File: config.mk
export PLATFORM = asap7
export DESIGN_NAME = seq_rotl7
export DESIGN_NICKNAME = d
export VERILOG_FILES = /design/src/rtl/seq_rotl7.sv
export SDC_FILE = /design/constraint.sdc
export NUM_CORES = 1
export LEC_CHECK = 0
export ABC_AREA = 1
export BUFFER_PORTS_ARGS = -buffer_cell BUFx3_ASAP7_75t_R
export CORE_MARGIN = 1.5
export CORE_UTILIZATION = 35
export CORNER = BC
export DETAILED_ROUTE_END_ITERATION = 10
export PLACE_DENSITY = 0.59
export SETUP_SLACK_MARGIN = 50.0
export SLEW_MARGIN = 40
export SYNTH_ARGS = -nofsm -noshare
export SYNTH_HDL_FRONTEND = slang
export SYNTH_SLANG_ARGS = --single-unit
File: constraint.sdc
# times in ps, capacitances in fF
create_clock -name clk -period 350 [get_ports clk]
set_input_delay 70 -clock clk [delete_from_list [all_inputs] [get_ports clk]]
set_output_delay 70 -clock clk [all_outputs]
set_load 1 [all_outputs]
File: src/rtl/seq_rotl7.sv
// seq_rotl7: multi-cycle 7-bit rotate unit, one bit per clock, with CF/SF/ZF
// flags matching the combinational ALU. Rotates left by B mod 7 so that an
// ALU rotate-right by the same amount is undone.
// Optional feature macro: SEQ_ROTL7_DIR_EN adds a 'dir' input (1 = rotate right).
module seq_rotl7 (
  input  logic       clk,
  input  logic       rst_n,
  input  logic       start,
  input  logic [6:0] A,
  input  logic [6:0] B,
`ifdef SEQ_ROTL7_DIR_EN
  input  logic       dir,
`endif
  output logic       busy,
  output logic       done,
  output logic [6:0] R,
  output logic       CF,
  output logic       SF,
  output logic       ZF
);

  typedef enum logic [1:0] {
    IDLE = 2'd0,
    ROT  = 2'd1,
    DONE = 2'd2
  } state_t;

  state_t     state;
  state_t     state_nxt;
  logic [6:0] work;
  logic [2:0] cnt;
  logic [2:0] k_load;
  logic       accept;
  logic       dir_q;

  // Single rotate step; 'right' selects the direction.
  function automatic logic [6:0] rot_step(input logic [6:0] w, input logic right);
    if (right) return {w[0], w[6:1]};
    else       return {w[5:0], w[6]};
  endfunction

  // Bit that wraps around during a step; becomes the carry flag.
  function automatic logic wrap_bit(input logic [6:0] w, input logic right);
    if (right) return w[0];
    else       return w[6];
  endfunction

  // Effective rotate amount; a full turn (any multiple of 7) collapses to 0.
  assign k_load = 3'(B % 7'd7);

  // A request is taken in IDLE and also in DONE, which allows back-to-back use.
  assign accept = start && (state != ROT);

  // State register.
  always_ff @(posedge clk or negedge rst_n) begin
    if (!rst_n) state <= IDLE;
    else        state <= state_nxt;
  end

  // Next-state logic and handshake outputs.
  always_comb begin
    state_nxt = state;
    busy      = 1'b0;
    done      = 1'b0;
    case (state)
      IDLE: begin
        if (start) state_nxt = (k_load != 3'd0) ? ROT : DONE;
      end
      ROT: begin
        busy = 1'b1;
        if (cnt == 3'd1) state_nxt = DONE;
      end
      DONE: begin
        done = 1'b1;
        if (start) state_nxt = (k_load != 3'd0) ? ROT : DONE;
        else       state_nxt = IDLE;
      end
      default: state_nxt = IDLE;
    endcase
  end

  // Work register, remaining count and carry: load on accept, step in ROT.
  always_ff @(posedge clk or negedge rst_n) begin
    if (!rst_n) begin
      work <= 7'd0;
      cnt  <= 3'd0;
      CF   <= 1'b0;
    end else if (accept) begin
      work <= A;
      cnt  <= k_load;
      CF   <= 1'b0;
    end else if (state == ROT) begin
      work <= rot_step(work, dir_q);
      CF   <= wrap_bit(work, dir_q);
      cnt  <= cnt - 3'd1;
    end
  end

`ifdef SEQ_ROTL7_DIR_EN
  // Direction is captured with the request so it may change while busy.
  always_ff @(posedge clk or negedge rst_n) begin
    if (!rst_n)      dir_q <= 1'b0;
    else if (accept) dir_q <= dir;
  end
`else
  assign dir_q = 1'b0;
`endif

  assign R  = work;
  assign SF = work[6];
  assign ZF = (work == 7'd0);

endmodule

File: asap7_excerpts/config.mk
# From asap7/config.mk (excerpt)
# A value set with ?= is a default, which the design's own settings replace.
export DONT_USE_CELLS          = *x1p*_ASAP7* *xp*_ASAP7*
export DONT_USE_CELLS          += SDF* ICG*
export MIN_ROUTING_LAYER       ?= M2
export MIN_CLK_ROUTING_LAYER   ?= M4
export MAX_ROUTING_LAYER       ?= M7
File: asap7_excerpts/tech.lef
# From asap7/lef/asap7_tech_1x_201209.lef (excerpt)
LAYER M1
  TYPE ROUTING ;
  DIRECTION VERTICAL ;
  PITCH 0.036 ;
  WIDTH 0.018 ;
END M1
LAYER M2
  TYPE ROUTING ;
  DIRECTION HORIZONTAL ;
  WIDTH 0.018 ;
  PITCH 0.045 0.036 ;
END M2
LAYER M3
  TYPE ROUTING ;
  DIRECTION VERTICAL ;
  PITCH 0.036 ;
  WIDTH 0.018 ;
END M3
LAYER M4
  TYPE ROUTING ;
  DIRECTION HORIZONTAL ;
  PITCH 0.048 ;
  WIDTH 0.024 ;
END M4
LAYER M5
  TYPE ROUTING ;
  DIRECTION VERTICAL ;
  PITCH 0.048 ;
  WIDTH 0.024 ;
END M5
LAYER M6
  TYPE ROUTING ;
  DIRECTION HORIZONTAL ;
  PITCH 0.064 ;
  WIDTH 0.032 ;
END M6
LAYER M7
  TYPE ROUTING ;
  DIRECTION VERTICAL ;
  PITCH 0.064 ;
  WIDTH 0.032 ;
  TYPE ROUTING ;
  DIRECTION VERTICAL ;
END M7
# From asap7/lef/asap7sc7p5t_28_R_1x_220121a.lef (excerpt)
SITE asap7sc7p5t
  CLASS CORE ;
  SIZE 0.054 BY 0.270 ;
END asap7sc7p5t
File: asap7_excerpts/setRC.tcl
# From asap7/setRC.tcl (excerpt)
# kohm/um and fF/um, for estimates until the routed wires are extracted.
set_layer_rc -layer M2 -resistance 4.62311E-02 -capacitance 1.84542E-01
set_layer_rc -layer M3 -resistance 3.63251E-02 -capacitance 1.53955E-01
set_layer_rc -layer M4 -resistance 2.03083E-02 -capacitance 1.89434E-01
set_layer_rc -layer M5 -resistance 1.93005E-02 -capacitance 1.71593E-01
set_layer_rc -layer M6 -resistance 1.18619E-02 -capacitance 1.76146E-01
set_layer_rc -layer M7 -resistance 1.25311E-02 -capacitance 1.47030E-01
set_wire_rc -signal -resistance 3.23151E-02 -capacitance 1.73323E-01
set_wire_rc -clock -resistance 5.13971E-02 -capacitance 1.44549E-01
File: asap7_excerpts/cells.lib
/* Parts of the Liberty data used for synthesis and timing (excerpt, values as in the source).
   Cells: for some kinds of gate, the type with the most instances after synthesis of the first run.
   It also covers part of the worst setup path after synthesis of the first run. Delay tables are
   given for some arcs of that path, cut to the rows and columns near its slews and loads. All files
   have the units and conditions of the first. Other cells, attributes and tables are omitted. */
/* asap7/lib/NLDM/asap7sc7p5t_AO_RVT_FF_nldm_211120.lib.gz */
library (asap7sc7p5t_AO_RVT_FF_nldm_211120) {
  delay_model : table_lookup;
  capacitive_load_unit (1,ff);
  leakage_power_unit : "1pW";
  time_unit : "1ps";
  voltage_unit : "1V";
  nom_temperature : 0;
  nom_voltage : 0.77;
  operating_conditions (PVT_0P77V_0C) {
    process : 1;
    temperature : 0;
    voltage : 0.77;
  }
  cell (AO21x1_ASAP7_75t_R) {
    area : 0.08748;
    leakage_power () {
      value : 82.0151;
    }
    pin (Y) {
      direction : output;
      function : "(A1 * A2) + (B)";
    }
    pin (A1) {
      direction : input;
      capacitance : 0.620008;
      rise_capacitance : 0.620008;
      fall_capacitance : 0.611597;
    }
    pin (A2) {
      direction : input;
      capacitance : 0.634173;
      rise_capacitance : 0.634173;
      fall_capacitance : 0.634001;
    }
    pin (B) {
      direction : input;
      capacitance : 0.634463;
      rise_capacitance : 0.626818;
      fall_capacitance : 0.634463;
    }
  }
}
/* asap7/lib/NLDM/asap7sc7p5t_INVBUF_RVT_FF_nldm_220122.lib.gz */
library (asap7sc7p5t_INVBUF_RVT_FF_nldm_211120) {
  lu_table_template (delay_template_7x7_x1) {
    variable_1 : input_net_transition;
    variable_2 : total_output_net_capacitance;
  }
  cell (BUFx6f_ASAP7_75t_R) {
    area : 0.1458;
    pin (Y) {
      direction : output;
      function : "A";
      timing () {
        related_pin : "A";
        timing_sense : positive_unate;
        timing_type : combinational;
        cell_fall (delay_template_7x7_x1) {
          index_1 ("5, 10");
          index_2 ("5.76, 11.52");
          values ( \
            "13.293, 16.0337", \
            "14.9841, 17.745" \
          );
        }
      }
    }
    pin (A) {
      direction : input;
      capacitance : 1.33316;
      rise_capacitance : 1.33316;
      fall_capacitance : 1.32962;
    }
  }
  cell (INVx1_ASAP7_75t_R) {
    area : 0.04374;
    leakage_power () {
      value : 32.6162;
    }
    pin (Y) {
      direction : output;
      function : "!A";
    }
    pin (A) {
      direction : input;
      capacitance : 0.683716;
      rise_capacitance : 0.683678;
      fall_capacitance : 0.683716;
    }
  }
}
/* asap7/lib/NLDM/asap7sc7p5t_OA_RVT_FF_nldm_211120.lib.gz */
library (asap7sc7p5t_OA_RVT_FF_nldm_211120) {
  lu_table_template (delay_template_7x7_x1) {
    variable_1 : input_net_transition;
    variable_2 : total_output_net_capacitance;
  }
  cell (OAI21x1_ASAP7_75t_R) {
    area : 0.11664;
    leakage_power () {
      value : 91.5746;
    }
    pin (Y) {
      direction : output;
      function : "(!A1 * !A2) + (!B)";
      timing () {
        related_pin : "A2";
        timing_sense : negative_unate;
        timing_type : combinational;
        cell_rise (delay_template_7x7_x1) {
          index_1 ("5, 10, 20");
          index_2 ("0.72, 1.44, 2.88, 5.76, 11.52, 23.04");
          values ( \
            "7.62249, 9.5004, 13.1941, 20.5259, 35.1274, 64.3086", \
            "8.79694, 10.7015, 14.4116, 21.754, 36.3768, 65.5727", \
            "10.6223, 12.7978, 16.8088, 24.1873, 38.8103, 68.0325" \
          );
        }
      }
    }
    pin (A1) {
      direction : input;
      capacitance : 1.23921;
      rise_capacitance : 1.23921;
      fall_capacitance : 1.22492;
    }
    pin (A2) {
      direction : input;
      capacitance : 1.07892;
      rise_capacitance : 1.07761;
      fall_capacitance : 1.07892;
    }
    pin (B) {
      direction : input;
      capacitance : 1.37889;
      rise_capacitance : 1.37827;
      fall_capacitance : 1.37889;
    }
  }
}
/* asap7/lib/NLDM/asap7sc7p5t_SIMPLE_RVT_FF_nldm_211120.lib.gz */
library (asap7sc7p5t_SIMPLE_RVT_FF_nldm_250407) {
  lu_table_template (delay_template_7x7) {
    variable_1 : input_net_transition;
    variable_2 : total_output_net_capacitance;
  }
  cell (AND2x4_ASAP7_75t_R) {
    area : 0.1458;
    pin (Y) {
      direction : output;
      function : "(A * B)";
      timing () {
        related_pin : "A";
        timing_sense : positive_unate;
        timing_type : combinational;
        cell_rise (delay_template_7x7) {
          index_1 ("10, 20, 40");
          index_2 ("2.88, 5.76");
          values ( \
            "15.1338, 17.6328", \
            "16.8354, 19.3491", \
            "19.2631, 21.8257" \
          );
        }
      }
    }
    pin (A) {
      direction : input;
      capacitance : 1.12829;
      rise_capacitance : 1.12829;
      fall_capacitance : 1.10568;
    }
    pin (B) {
      direction : input;
      capacitance : 1.0873;
      rise_capacitance : 1.08537;
      fall_capacitance : 1.0873;
    }
  }
  cell (NAND2x1_ASAP7_75t_R) {
    area : 0.08748;
    cell_leakage_power : 73.0228;
    leakage_power () {
      value : 73.0228;
    }
    pin (Y) {
      direction : output;
      function : "(!A) + (!B)";
    }
    pin (A) {
      direction : input;
      capacitance : 1.07898;
      rise_capacitance : 1.07898;
      fall_capacitance : 1.04531;
    }
    pin (B) {
      direction : input;
      capacitance : 1.08055;
      rise_capacitance : 1.07894;
      fall_capacitance : 1.08055;
    }
  }
  cell (NAND2x2_ASAP7_75t_R) {
    area : 0.1458;
    pin (Y) {
      direction : output;
      function : "(!A) + (!B)";
      timing () {
        related_pin : "A";
        timing_sense : negative_unate;
        timing_type : combinational;
        cell_rise (delay_template_7x7) {
          index_1 ("5, 10, 20, 40");
          index_2 ("1.44, 2.88, 5.76");
          values ( \
            "7.70223, 9.71987, 13.6363", \
            "9.34862, 11.3785, 15.3199", \
            "12.2252, 14.6549, 18.7669", \
            "16.3774, 19.5022, 24.8643" \
          );
        }
      }
    }
    pin (A) {
      direction : input;
      capacitance : 2.09909;
      rise_capacitance : 2.09909;
      fall_capacitance : 2.03619;
    }
    pin (B) {
      direction : input;
      capacitance : 2.22176;
      rise_capacitance : 2.21795;
      fall_capacitance : 2.22176;
    }
  }
  cell (NAND3x1_ASAP7_75t_R) {
    area : 0.16038;
    pin (Y) {
      direction : output;
      function : "(!A) + (!B) + (!C)";
      timing () {
        related_pin : "A";
        timing_sense : negative_unate;
        timing_type : combinational;
        cell_fall (delay_template_7x7) {
          index_1 ("20, 40");
          index_2 ("2.88, 5.76, 11.52");
          values ( \
            "13.7999, 19.8334, 31.2223", \
            "17.1297, 24.8583, 37.1182" \
          );
        }
      }
    }
    pin (A) {
      direction : input;
      capacitance : 1.42068;
      rise_capacitance : 1.41627;
      fall_capacitance : 1.42068;
    }
    pin (B) {
      direction : input;
      capacitance : 1.38196;
      rise_capacitance : 1.38196;
      fall_capacitance : 1.33708;
    }
    pin (C) {
      direction : input;
      capacitance : 1.33341;
      rise_capacitance : 1.33341;
      fall_capacitance : 1.28371;
    }
  }
  cell (NOR2x2_ASAP7_75t_R) {
    area : 0.1458;
    pin (Y) {
      direction : output;
      function : "(!A * !B)";
      timing () {
        related_pin : "B";
        timing_sense : negative_unate;
        timing_type : combinational;
        cell_fall (delay_template_7x7) {
          index_1 ("10, 20, 40");
          index_2 ("2.88, 5.76");
          values ( \
            "9.18673, 12.7118", \
            "11.553, 15.7468", \
            "14.6501, 20.1329" \
          );
        }
      }
    }
    pin (A) {
      direction : input;
      capacitance : 2.10831;
      rise_capacitance : 2.03878;
      fall_capacitance : 2.10831;
    }
    pin (B) {
      direction : input;
      capacitance : 2.22658;
      rise_capacitance : 2.22658;
      fall_capacitance : 2.22236;
    }
  }
}
/* asap7/lib/NLDM/asap7sc7p5t_SEQ_RVT_FF_nldm_220123.lib */
library (asap7sc7p5t_SEQ_RVT_FF_nldm_220123) {
  cell (DFFASRHQNx1_ASAP7_75t_R) {
    area : 0.37908;
    leakage_power () {
      value : 190.671;
    }
    pin (QN) {
      direction : output;
      function : "IQN";
    }
    pin (CLK) {
      direction : input;
      capacitance : 0.503152;
      rise_capacitance : 0.503152;
      fall_capacitance : 0.502958;
    }
    pin (D) {
      direction : input;
      capacitance : 0.623429;
      rise_capacitance : 0.623429;
      fall_capacitance : 0.620511;
    }
    pin (RESETN) {
      direction : input;
      capacitance : 0.802909;
      rise_capacitance : 0.802909;
      fall_capacitance : 0.800303;
    }
    pin (SETN) {
      direction : input;
      capacitance : 1.16446;
      rise_capacitance : 1.16211;
      fall_capacitance : 1.16446;
    }
    ff (IQN,IQNN) {
      clear : "!SETN";
      clocked_on : "CLK";
      next_state : "!D";
      preset : "!RESETN";
    }
  }
}
* Word level (Yosys, flattened, before mapping)
Cells that the tools add are included.
Word-level totals: output and inout port bits 12, flip-flop bits (word level) 13
Cells by class: add/subtract/negate cells 1, muxes and demuxes 13, reduce and logical (&&, ||, !) cells 6, divide/modulo/power cells 1, equal/unequal tests 6
Operator list (count):
- 2-to-1 mux 7 bit | 2
- 2-to-1 mux 2 bit | 4
- logical NOT 7 bit | 1
- modulo 7 x 3 -> 7 bit, second input constant | 1
- 2-to-1 mux 3 bit | 2
- case mux 2 bit (3 select lines) | 1
- 2-to-1 mux 1 bit | 4
- inequality test 2 bit, second input constant | 2
- equality test 3 x 1 -> 1 bit, second input constant | 1
- nonzero test 3 bit | 1
- subtractor 3 x 1 -> 3 bit, second input constant | 1
- equality test 2 x 1 -> 1 bit, second input constant | 1
- equality test 2 bit, second input constant | 1
- logical NOT 2 bit | 1
- inequality test 2 x 1 -> 1 bit, second input constant | 1
- AND reduction 2 bit | 1
- nonzero test 2 bit | 1
- logical AND 1 bit | 1

* Longest topological paths before layout
Gate-level depths: netlist of the first run.
word-level depth 5, depth in mapped cells 16, gate-level depth less buffers 15

* Least setup slack after synthesis of the first run
OpenSTA, ideal clock, no wires.
kind input-to-reg, from input B[4], to register state[1], cell stages on the path 15, buffers on the path 1, data arrival time 280.4 ps, path slack 55.1 ps, path through BUFx6f NAND2x2 NOR2x1 OAI21x1 NAND3x2 NAND2x2 NOR2x2 OAI21x1 NAND3x1 NOR2x2 NAND2x2 NAND2x2 NAND2x1 OAI21x1 AND2x4
Between the ends: word-level cells in the longest chain between the ends 5, elaborated cells between the ends (all ways) 6, those cells by class div (1); mux (4); reduce/logical (1)
Ends and longest elaborated chain:
- from (decl) | RTL line 10 | input logic [6:0] B,
- modulo 7 x 3 -> 7 bit (*) | RTL line 49 | assign k_load = 3'(B % 7'd7);
- nonzero test 3 bit (*) | RTL line 67, 75
- 2-to-1 mux 2 bit (*) | RTL line 67, 75
- 2-to-1 mux 2 bit, on equally long branches | RTL line 75, 67
- case mux 2 bit (3 select lines) (*) | RTL line 65 | case (state)
- to (signal assigned) | RTL line 57 | else state <= state_nxt;
- to (decl) | RTL line 28 | state_t state;
Mark *: on every way between the ends. The rest lies on a longest branch, timed or not. The select of a mux whose other input is x is not followed. A chain may end at the register's enable or synchronous reset.

* Final worst setup path of the first run
Same ends and word-level chain as after synthesis.

* Cells and area after synthesis of the first run, for the excerpt's cell types
Instances and area:
- INVx1 | count 27, total area 1.181 um^2
- DFFASRHQNx1 | count 13, total area 4.928 um^2
- AO21x1 | count 13, total area 1.137 um^2
- NAND2x1 | count 12, total area 1.050 um^2
- OAI21x1 | count 11, total area 1.283 um^2
- NAND3x1 | count 5, total area 0.802 um^2
- NAND2x2 | count 4, total area 0.583 um^2
- BUFx6f | count 3, total area 0.437 um^2
- NOR2x2 | count 3, total area 0.437 um^2
- AND2x4 | count 1, total area 0.146 um^2
- types not in the excerpt (19) | count 50, total area 5.526 um^2
- all cells | count 142, total area 17.511 um^2

* Worst setup path after synthesis of the first run, arc by arc
OpenSTA, ideal clock, no wires.
Start of the path: kind input-to-reg, input arrival 70.0 ps
Arcs:
- BUFx6f | timing arc A->Y, edges fall->fall, input slew 0.0 ps, output load 6.82 fF, arc delay 12.1 ps, output arrival 82.1 ps
- NAND2x2 | timing arc A->Y, edges fall->rise, input slew 9.2 ps, output load 3.29 fF, arc delay 11.7 ps, output arrival 93.8 ps
- NOR2x1 | timing arc B->Y, edges rise->fall, input slew 15.3 ps, output load 1.08 fF, arc delay 9.2 ps, output arrival 102.9 ps
- OAI21x1 | timing arc A2->Y, edges fall->rise, input slew 10.6 ps, output load 7.13 fF, arc delay 25.4 ps, output arrival 128.3 ps
- NAND3x2 | timing arc A->Y, edges rise->fall, input slew 47.1 ps, output load 5.24 fF, arc delay 17.2 ps, output arrival 145.5 ps
- NAND2x2 | timing arc A->Y, edges fall->rise, input slew 25.0 ps, output load 3.31 fF, arc delay 16.5 ps, output arrival 162.0 ps
- NOR2x2 | timing arc B->Y, edges rise->fall, input slew 18.8 ps, output load 3.30 fF, arc delay 11.9 ps, output arrival 173.9 ps
- OAI21x1 | timing arc A2->Y, edges fall->rise, input slew 16.7 ps, output load 3.43 fF, arc delay 17.4 ps, output arrival 191.3 ps
- NAND3x1 | timing arc A->Y, edges rise->fall, input slew 28.4 ps, output load 4.68 fF, arc delay 19.4 ps, output arrival 210.7 ps
- NOR2x2 | timing arc B->Y, edges fall->rise, input slew 29.2 ps, output load 3.86 fF, arc delay 15.3 ps, output arrival 226.0 ps
- NAND2x2 | timing arc B->Y, edges rise->fall, input slew 20.0 ps, output load 2.04 fF, arc delay 8.7 ps, output arrival 234.7 ps
- NAND2x2 | timing arc A->Y, edges fall->rise, input slew 11.0 ps, output load 2.16 fF, arc delay 10.7 ps, output arrival 245.4 ps
- NAND2x1 | timing arc B->Y, edges rise->fall, input slew 13.1 ps, output load 1.08 fF, arc delay 7.6 ps, output arrival 253.0 ps
- OAI21x1 | timing arc A2->Y, edges fall->rise, input slew 9.6 ps, output load 2.21 fF, arc delay 12.6 ps, output arrival 265.6 ps
- AND2x4 | timing arc A->Y, edges rise->rise, input slew 19.7 ps, output load 0.62 fF, arc delay 14.8 ps, output arrival 280.4 ps
At the end point: data arrival time 280.4 ps, required time 335.5 ps, path slack 55.1 ps

==> results of run 1 <==
-- layer usage --
metal	vias up	wire, um	global-route usage (%)
M1	526	-	-
M2	667	118	8.59
M3	65	166	9.07
M4	25	17	0.886
M5	0	27	2.25
M6	0	0	0
M7	-	0	0
-- through the flow --
stage / util (%) / total power, uW / hold WS, ps / area, um^2 / setup slack [ps]
3_5_place_dp: 44.8 / 352 / 48.4 / 21.2 / 37.4
5_1_grt: 45.4 / 400 / 33.3 / 21.5 / 57.3
4_1_cts: 45.4 / 386 / 34.4 / 21.5 / 70.2
3_3_place_gp: 44.8 / 351 / 47.9 / 21.2 / 41.4
6_report: 45.4 / 383 / 34.0 / 21.5 / 69.2
2_1_floorplan: - / 298 / 48.8 / 18.0 / 55.1
-- flip-flops by register name (all words and copies together) (netlist names) --
register	cells
cnt	3
state	2
CF	1
R	7
-- worst reg2reg max path, delay by kind of cell, from the launching register on --
family | cells | stage delay (ps)
buf+inv | 1 | 19
compound gates | 2 | 35
flops | 1 | 61
simple gates | 3 | 94
-- path summary, 6_finish.rpt --
check,to,cells past startpoint,startpoint,slack (ps)
setup / recovery,state[1]$_DFFE_PN0P_,15,B[4],69
hold / removal,R[3]$_DFFE_PN0P_,1,rst_n,34
setup reg to reg,cnt[2]$_DFFE_PN0P_,6,state[1]$_DFFE_PN0P_,139
hold reg to reg,CF$_DFFE_PN0P_,2,CF$_DFFE_PN0P_,49
max in group asynchronous,state[0]$_DFFE_PN0P_,1,rst_n,303
min in group clk,CF$_DFFE_PN0P_,2,CF$_DFFE_PN0P_,49
-- area by class of cell --
| type | count | area share [%] |
|---|---|---|
| clock buffers | 4 | 1.36 |
| inverters | 29 | 6.17 |
| multi-input cells | 92 | 48.7 |
| flip-flops and latches | 13 | 22.9 |
| well taps | 50 | 6.78 |
| tie cells | 13 | 2.64 |
| repair buffers | 28 | 11.4 |
-- Yosys cell counts, drive strengths merged --
cell / n
AO221: 1
AOI21: 8
AO32: 4
NAND3: 6
BUF: 7
OAI21: 11
AND5: 1
TIEHI: 1
INV: 29
NAND2: 16
AO21: 13
AO22: 3
NOR3: 1
AOI22: 1
AND2: 4
AND3: 3
NOR2: 12
AND4: 2
XNOR2: 2
DFFASRHQN: 13
AOI211: 2
OA21: 2
-- power by group --
group	internal (uW)	leakage [uW]	switching [uW]
Sequential	93.4	0.00148	24.0
Combinational	114	0.00885	118
Clock	15.2	0.000174	18.8
-- cell usage in the layout (no fill, tap or decap) --
master       count
AOI22x1          1
AO21x1          13
NOR3x1           1
INVx4            1
AO22x1           3
OA21x2           2
OAI21x1         11
NOR2x1           9
DFFASRHQNx1     13
AND2x4           1
AOI211x1         2
AND3x1           3
TIEHIx1         13
INVx2            1
NAND2x2          4
INVx1           27
AO221x1          1
BUFx3           28
AOI21x1          8
NAND3x2          1
AND5x1           1
NAND2x1         12
AND4x1           2
NOR2x2           3
AO32x1           4
NAND3x1          5
BUFx2            4
XNOR2x2          2
AND2x2           3
-- cell families after synthesis --
logic type	after synthesis
buffers and inverters	36
AO/OA/AOI/OAI	45
flip-flops	13
AND/OR/NAND/NOR	45
other	1
XOR/XNOR	2
==> summary.md, run 1 <==
| Metric | Value |
|---|---|
| Nets | slightly below 200 |
| Worst Tran Pin Value | 66.8 ps |
| Worst setup SP type | input port |
| Synthesis-to-finish area growth | 22.8% |
| Compound-Gate Fraction of Synth Area | a little under 30% |
| Synth unique cells | 29 |
| Reg area | 4.93 um^2 |
| Post-synthesis instance area | 17.5 um^2 |
| Post_cts resized | 0 |
| HPWL after detailed placement | approximately 290 um |
| Top cells by area, synth | DFFASRHQNx1, OAI21x1, INVx1 |
| Detailed-routing iteration count for the pre-antenna-repair pass | 3 |
| Critical path cell sequence | BUFx3 -> NAND2x2 -> NOR2x1 -> OAI21x1 -> NAND3x2 -> NAND2x2 -> NOR2x2 -> OAI21x1 -> NAND3x1 -> NOR2x2 -> NAND2x2 -> NAND2x2 -> NAND2x1 -> OAI21x1 -> AND2x4 |
| Remaining DRCs | 0 |
| Die H | just over 10 um |
| DRT iter0 DRCs | 15 |
| Post-CTS setup buffers | 0 |
| Worst EP required | 368 ps |
| Final ANT Viol Nets | 0 |
| Area of the multi-input gates | roughly 10 um^2 |
| Most frequent CP cell | NAND2x2 |
| Yosys top cell area share | around 28% |
| Clock transition at path regs | 18 ps |
| # hold bufs at CTS | 0 |
| Crit share post-route | between 80% and 90% |
| RSZ-0062 raised after global routing | no |
| VDD IR max | 2580 uV |
| Die width | 10.1 um |
| Share of cells above drive strength 1 | 27.9% |
| N_diodes | 0 |
| Wirelength, routed | 329 um |
| Pin count of the biggest net entering global routing | 14 |
| Port buffer count | 28 |
| Vias per std cell | about 5.6 |
| Syn Area/Cell | ~0.12 um^2 |
| Worst Hold Class | input port to asynchronous set/reset pin |
| Vias in the first global route | 1296 |
| Top cell type by total area after synthesis | DFFASRHQNx1 |
| Crit-path leading delay family | simple AND/OR/NAND/NOR gates |
| Depth of the CTS H-tree | 1 |
| Final non-filler cell total | around 230 |
| Worst path bufs/invs | 1 |
| Aggregate global-route resource usage | ~4.3% |
| Post-synthesis xor/xnor area fraction | ~1.8% |
| Power Dens Cells | roughly 18000 nW/um^2 |
| Mapped Cells | approximately 140 |
| Max incr delay on CP | 26 ps |
| Worst path slowest cell | OAI21x1 |
| Max FO, Critical Path | 6 |
| Starting density of the core | between 30% and 40% |
| Minimum clock period | between 200 and 300 ps |
| Leak | approximately 0.011 uW |
| Num rows | 25 |
| Largest family of logic cells by synthesized area | simple AND/OR/NAND/NOR gates |
| CTS tree | done |
| Peak Freq | 3560 MHz |
| Wirelength per Cell | about 1.4 um |
| Clock Latency Late Sink | between 30 and 40 ps |
| Placer Congestion | ~0.53 |
| Via count | ~1300 |
| Yosys warnings | 1 |
| Total grt overflow | 0 |
| Relative slew slack | around four fifths |
| Fill cell count | 260 |
| CTS sink count | 13 |
| CP Capture Type | register |
| Setup TNS | 0 ps |
| Critical path type | input port to register |
| Post-synthesis simple-gate area fraction | about 29% |
| Clock Root Buffer | BUFx2 |
| Area share of fa/ha/maj cells after synthesis | 0% |
| Max Cap Viol | 0 |
| Setup-failing EPs final | 0 |
| First-pass GRT wire length | between 500 and 600 um |
| Die area | slightly above 100 um^2 |
| Clock Skews | around 2.1 ps |
| Post-Place Cells | approximately 230 |
| CTS Buffer Depth | 2 |
| Core Footprint | ~47 um^2 |
| IO Pins | 29 |
| Critical Path AT | between 200 and 300 ps |
| Status | finished clean |
| CTS buffer count | 3 |
| Seq/Total Area, Yosys | between 20% and 30% |
| Final Hold Vio Count | 0 |
| Yosys reg bits | 13 |
| Final slew viol count | 0 |
Power figures use the tool's default switching activity.
==> run 2: changes to the inputs <==
Settings changed: PLACE_DENSITY 0.59 to 0.61.
Clock period 350 ps to 240 ps, I/O delays scaled along.
==> summary.md, run 2 (synthesized netlist as in run 1, its figures left out) <==
| Metric | Value |
|---|---|
| Status | finished clean |
| Nets | 218 (+11%) |
| HPWL after detailed placement | 299 um (+4.5%) |
| Relative slew slack | 80.2% (+1.1 points) |
| # hold bufs at CTS | 0 (unchanged) |
| Worst path slowest cell | NOR2x1 |
| First-pass GRT wire length | 597 um (+4.9%) |
| Post-route cell area | 24.2 um^2 (+13%) |
| Depth of the CTS H-tree | 1 (unchanged) |
| RSZ-0062 raised after global routing | yes |
| Core Footprint | 47.4 um^2 (unchanged) |
| Critical Path AT | 258 ps (-40 ps) |
| Port buffer count | 28 (unchanged) |
| Max reg flops | 7 (unchanged) |
| Critical path cell sequence | BUFx12f -> NAND2x2 -> NOR2x1 -> AOI211x1 -> NOR2x1 -> NAND2x2 -> NOR2x2 -> OAI21x1 -> NAND3x1 -> NOR2x2 -> NAND2x2 -> NAND2x2 -> NAND2x1 -> OAI21x1 -> AND2x4 |
| Critical path type | input port to register |
| Worst setup SP type | input port |
| Clock Root Buffer | BUFx2 |
| Die area | 101 um^2 (unchanged) |
| Most common cell after layout, fill and taps aside | BUFx3 |
| CP Capture Type | register |
| Leak | 0.0130 uW (+24%) |
| Wirelength per Cell | 1.38 um (-4.2%) |
| Most frequent CP cell | NAND2x2 |
| Setup TNS | 0 ps (unchanged) |
| Final Hold Vio Count | 0 (unchanged) |
| Clock Skews | 1.89 ps (-0.250 ps) |
| Peak Freq | between 4000 and 5000 MHz |
| Remaining DRCs | 0 (unchanged) |
| R2R depth | 5 (-1) |
| Commonest non-fill, non-tap cells in the layout | BUFx3, INVx1, DFFASRHQNx1, TIEHIx1, AO21x1 |
| Max incr delay on CP | 22 ps (-5 ps) |
| CTS sink count | 13 (unchanged) |
| Final ANT Viol Nets | 0 (unchanged) |
| Worst EP required | 258 ps (-110 ps) |
| IO Pins | 29 (unchanged) |
| Power Dens Cells | 24200 nW/um^2 (+36%) |
| VDD IR max | 4200 uV (+63%) |
| Via count | 1372 (+6.9%) |
| DRT iter0 DRCs | 18 (+3) |
| Crit share post-route | approximately 100% |
| Share of cells above drive strength 1 | 37.0% (+9.1 points) |
| Vias per std cell | 5.49 (-2.0%) |
| Placed inst area | 22.9 um^2 (+8.1%) |
| Num rows | 25 (unchanged) |
| Max Cap Viol | 0 (unchanged) |
| Fill cell count | 233 (-10%) |
| Vias in the first global route | 1383 (+6.7%) |
| Synthesis-to-finish area growth | 38.3% |
| Final slew viol count | 0 (unchanged) |
| Total grt overflow | 0 (unchanged) |
| Final non-filler cell total | 250 (+9.2%) |
| Setup-failing EPs final | 0 (unchanged) |
| CTS Buffer Depth | 2 (unchanged) |
| Pin count of the biggest net entering global routing | 14 (unchanged) |
| DRT M2 WL | 116 um (-1.7%) |
| Minimum clock period | 240 ps |
| Clock transition at path regs | 18 ps (about the same) |
| CTS tree | done |
| Starting density of the core | 37.0% (unchanged) |
| Max layer used | M5 |
| M4 wire length | 22 um (+29%) |
| Post-Place Cells | 244 (+8.4%) |
| Finished Core Util | 51.1% (+5.7 points) |
| Wirelength, routed | 344 um (+4.6%) |
| Max FO, Critical Path | 4 (-2) |
| Clock Latency Late Sink | 31 ps (about the same) |
| Detailed-routing iteration count for the pre-antenna-repair pass | 4 (+1) |
| Worst Hold Class | input port to asynchronous set/reset pin |
| CTS buffer count | 3 (unchanged) |
| M3 wire length | 183 um (+10%) |
| Worst Tran Pin Value | 63.4 ps (-3.38 ps) |
| Placer Congestion | 0.510 (-3.5%) |
| Die H | 10.1 um (unchanged) |
| Die width | 10.1 um (unchanged) |
| Aggregate global-route resource usage | 4.47% (+0.17 points) |
| N_diodes | 0 (unchanged) |
==> run 2: cell type report <==
| cell class | instances | area, um^2 | share of cell area [%] |
|---|---|---|---|
| Multi-Input combinational cell | 92 | 10.7 | 44.3 |
| Sequential cell | 13 | 4.93 | 20.3 |
| Timing Repair Buffer | 49 | 4.90 | 20.2 |
| Tap cell | 50 | 1.46 | 6.02 |
| Inverter | 29 | 1.36 | 5.60 |
| Tie cell | 13 | 0.569 | 2.35 |
| Clock buffer | 4 | 0.292 | 1.20 |
==> run 2: power breakdown <==
part | switching (uW) | total (uW) | internal, uW
Sequential | 31.9 | 168 | 136
Combinational | 181 | 369 | 187
Clock | 27.5 | 49.7 | 22.2
Total | 241 | 587 | 346
==> run 2: through the flow <==
step / hold WS [ps] / total power (uW) / worst slack, ps
after detailed placement: 48.4 / 531 / -37.1
after floorplan: 31.1 / 437 / -30.5
final: 12.9 / 587 / 0.0960
after global placement: 48.0 / 527 / -33.7
after CTS: 12.7 / 584 / -1.14
after global routing: 11.8 / 612 / -10.3
==> run 2: critical path, delay by kind of cell <==
kind,cells,cell delay [ps]
AOI/OAI and AO/OA,3,46
and+or+nand+nor,11,149
buffers and inverters,1,11
==> run 2: timing repair <==
action,in CTS,in global routing
pin swaps,12,16
setup endpoints to repair,6,8
cloned,0,0
gates resized for setup,12,3
setup buffers,1,1
==> run 2: path summary, 6_finish.rpt <==
path | from | end | slack (ps)
worst max-delay path | B[4] | state[1]$_DFFE_PN0P_ | 0.1
worst min-delay path | rst_n | R[3]$_DFFE_PN0P_ | 13
worst max register to register | state[0]$_DFFE_PN0P_ | cnt[2]$_DFFE_PN0P_ | 58
worst min register to register | CF$_DFFE_PN0P_ | CF$_DFFE_PN0P_ | 49
max in group asynchronous | rst_n | CF$_DFFE_PN0P_ | 216
min in group clk | A[1] | R[1]$_DFFE_PN0P_ | 27
==> run 2: routing by layer <==
metal / track usage [%] / vias to the layer above
M5: 1.92 / 0
M3: 9.72 / 63
M1: - / 568
M4: 1.33 / 21
M7: 0 / -
M2: 8.60 / 720
M6: 0 / 0
==> run 3: changes to the inputs <==
Settings changed: PLACE_DENSITY 0.61 to 0.66.
==> summary.md, run 3 (synthesized netlist as in run 1, its figures left out) <==
| Metric | Value |
|---|---|
| Status | finished, violations left |
| Failing checks | setup timing |
| Int Pwr | 344 uW (-0.41%) |
| Most common cell after layout, fill and taps aside | BUFx3 |
| Max Cap Viol | 0 (unchanged) |
| Worst EP required | 258 ps (about the same) |
| N_diodes | 0 (unchanged) |
| # hold bufs at CTS | 0 (unchanged) |
| Worst Hold Class | input port to asynchronous set/reset pin |
| Share of cells above drive strength 1 | 37.1% (+0.13 points) |
| Fill cell count | 278 (+19%) |
| Crit share post-route | 100% (+0.34 points) |
| Sequential Power Share | 28.6% (about the same) |
| Wirelength per Cell | 1.34 um (-2.5%) |
| Detailed-routing iteration count for the pre-antenna-repair pass | 4 (unchanged) |
| Final Hold Vio Count | 0 (unchanged) |
| CTS buffer count | 3 (unchanged) |
| Clock Skews | 1.70 ps (-0.194 ps) |
| Worst setup margin | -0.732 ps (-0.828 ps) |
| HPWL after detailed placement | 290 um (-3.0%) |
| P_sw | 237 uW (-1.6%) |
| CTS Buffer Depth | 2 (unchanged) |
| Max reg flops | 7 (unchanged) |
| Leak | 0.0129 uW (-0.69%) |
| Die H | 10.1 um (unchanged) |
| Crit-path leading delay family | simple AND/OR/NAND/NOR gates |
| Worst Tran Pin Value | 67.6 ps (+4.15 ps) |
| Post-route cell area | 24.2 um^2 (unchanged) |
| Num rows | 25 (unchanged) |
| Final slew viol count | 0 (unchanged) |
| Post-Place Cells | 244 (unchanged) |
| Depth of the CTS H-tree | 1 (unchanged) |
| Finished Core Util | 51.1% (unchanged) |
| First-pass GRT wire length | 589 um (-1.3%) |
| Most frequent CP cell | OAI21x1 |
| Power Dens Cells | 24000 nW/um^2 (-0.91%) |
| Wirelength, routed | 338 um (-1.7%) |
| Commonest non-fill, non-tap cells in the layout | BUFx3, INVx1, DFFASRHQNx1, TIEHIx1, AO21x1 |
| Critical Path AT | 258 ps (about the same) |
| Remaining DRCs | 0 (unchanged) |
| Aggregate global-route resource usage | 4.35% (-0.12 points) |
| Worst path bufs/invs | 3 (+2) |
| WHS | 11.7 ps (-1.12 ps) |
| Vias in the first global route | 1374 (-0.65%) |
| Clock Root Buffer | BUFx2 |
| Combinational Power Share | 63.0% (about the same) |
| Max incr delay on CP | 27 ps (+5 ps) |
| Port buffer count | 28 (unchanged) |
| CP Capture Type | register |
| Die width | 10.1 um (unchanged) |
| CTS sink count | 13 (unchanged) |
| Placer Congestion | 0.528 (+3.5%) |
| Clock Latency Late Sink | 30 ps (about the same) |
| Relative slew slack | 78.9% (-1.3 points) |
| Worst path slowest cell | XNOR2x2 |
| Critical path cell sequence | BUFx12f -> BUFx3 -> AOI211x1 -> NAND3x2 -> NAND2x2 -> BUFx3 -> NAND2x1 -> XNOR2x2 -> OAI21x1 -> OAI21x1 -> NAND2x2 -> NAND2x1 -> OAI21x1 -> AND2x4 |
| Die area | 101 um^2 (unchanged) |
| Placed inst area | 22.9 um^2 (unchanged) |
| Nets | 220 (+0.92%) |
| Via count | 1382 (+0.73%) |
| DRT iter0 DRCs | 6 (-12) |
| Worst setup SP type | input port |
| IO Pins | 29 (unchanged) |
| Synthesis-to-finish area growth | 38.3% (unchanged) |
| Max FO, Critical Path | 4 (unchanged) |
| Final non-filler cell total | 252 (+0.80%) |
| Setup-failing EPs final | 1 (+1) |
| Total grt overflow | 0 (unchanged) |
| Core Footprint | 47.4 um^2 (unchanged) |
| Sw frac | 40.7% (-0.30 points) |
| Final ANT Viol Nets | 0 (unchanged) |
| Power share of the clock group | 8.4% (about the same) |
| CTS tree | done |
| VDD IR max | 3650 uV (-13%) |
| Peak Freq | 4150 MHz (-0.34%) |
| Vias per std cell | 5.48 (about the same) |
| Critical path type | input port to register |
| Pin count of the biggest net entering global routing | 14 (unchanged) |
| Starting density of the core | 37.0% (unchanged) |
| RSZ-0062 raised after global routing | yes |
| Clock transition at path regs | 17 ps (about the same) |
| Minimum clock period | 241 ps (+0.828 ps) |
run 3: cell types whose count changed in the layout (fill, tap and decap cells not counted), sizes merged:
cell and delta:
BUF +2
run 3: worst paths after layout:
path	from	to	slack (ps)	depth (start not counted)
max	B[5]	state[1]$_DFFE_PN0P_	-0.7	14
min	rst_n	cnt[1]$_DFFE_PN0P_	12	1
max reg2reg	state[0]$_DFFE_PN0P_	cnt[2]$_DFFE_PN0P_	50	5
min reg2reg	CF$_DFFE_PN0P_	CF$_DFFE_PN0P_	51	2
max in group asynchronous	rst_n	R[0]$_DFFE_PN0P_	214	1
min in group clk	A[6]	R[6]$_DFFE_PN0P_	27	2
run 3: metrics by stage:
stage | setup TNS (ps) | power [uW] | setup WS, ps
after global placement | -133 | 528 | -34.8
after global routing | -15.6 | 606 | -7.96
after floorplan | -80.2 | 437 | -30.5
after detailed placement | -146 | 530 | -37.0
after CTS | -4.16 | 585 | -3.44
final | -0.732 | 581 | -0.732
run 3: metal layers:
layer / vias up / routed length (um) / global-route usage (%)
M1: 572 / - / -
M3: 64 / 154 / 8.36
M5: 0 / 14 / 1.46
M4: 12 / 24 / 1.49
M7: - / 0 / 0
M2: 734 / 143 / 9.80
M6: 0 / 0 / 0
run 3: area by class of cell:
type                    instances  area, um^2  area share, %
flip-flops and latches         13        4.93           20.3
clock buffers                   4       0.292           1.20
well taps                      50        1.46           6.02
repair buffers                 51        4.99           20.6
inverters                      29        1.33           5.48
tie cells                      13       0.569           2.35
multi-input cells              92        10.7           44.0
run 3: what timing repair did:
| item | 4_1_cts | 5_1_grt |
|---|---|---|
| setup endpoints to repair | 5 | 7 |
| pin swaps | 21 | 16 |
| hold endpoints to repair | 0 | 0 |
| resized for setup | 8 | 2 |
| setup buffers | 4 | 0 |
run 3: worst reg2reg max path, delay by kind of cell (launching register included):
family             cells  stage delay, ps
DFF                    1              54
AOI/OAI and AO/OA      2              35
and+or+nand+nor        3             100
run 3: power by group through the flow:
stage / Clock [uW] / Combinational [uW] / Sequential (uW)
4_1_cts: 49.6 / 369 / 167
5_1_grt: 51.5 / 386 / 169
2_1_floorplan: 0 / 272 / 164
6_report: 48.9 / 366 / 166
3_5_place_dp: 0 / 361 / 169
3_3_place_gp: 0 / 360 / 168
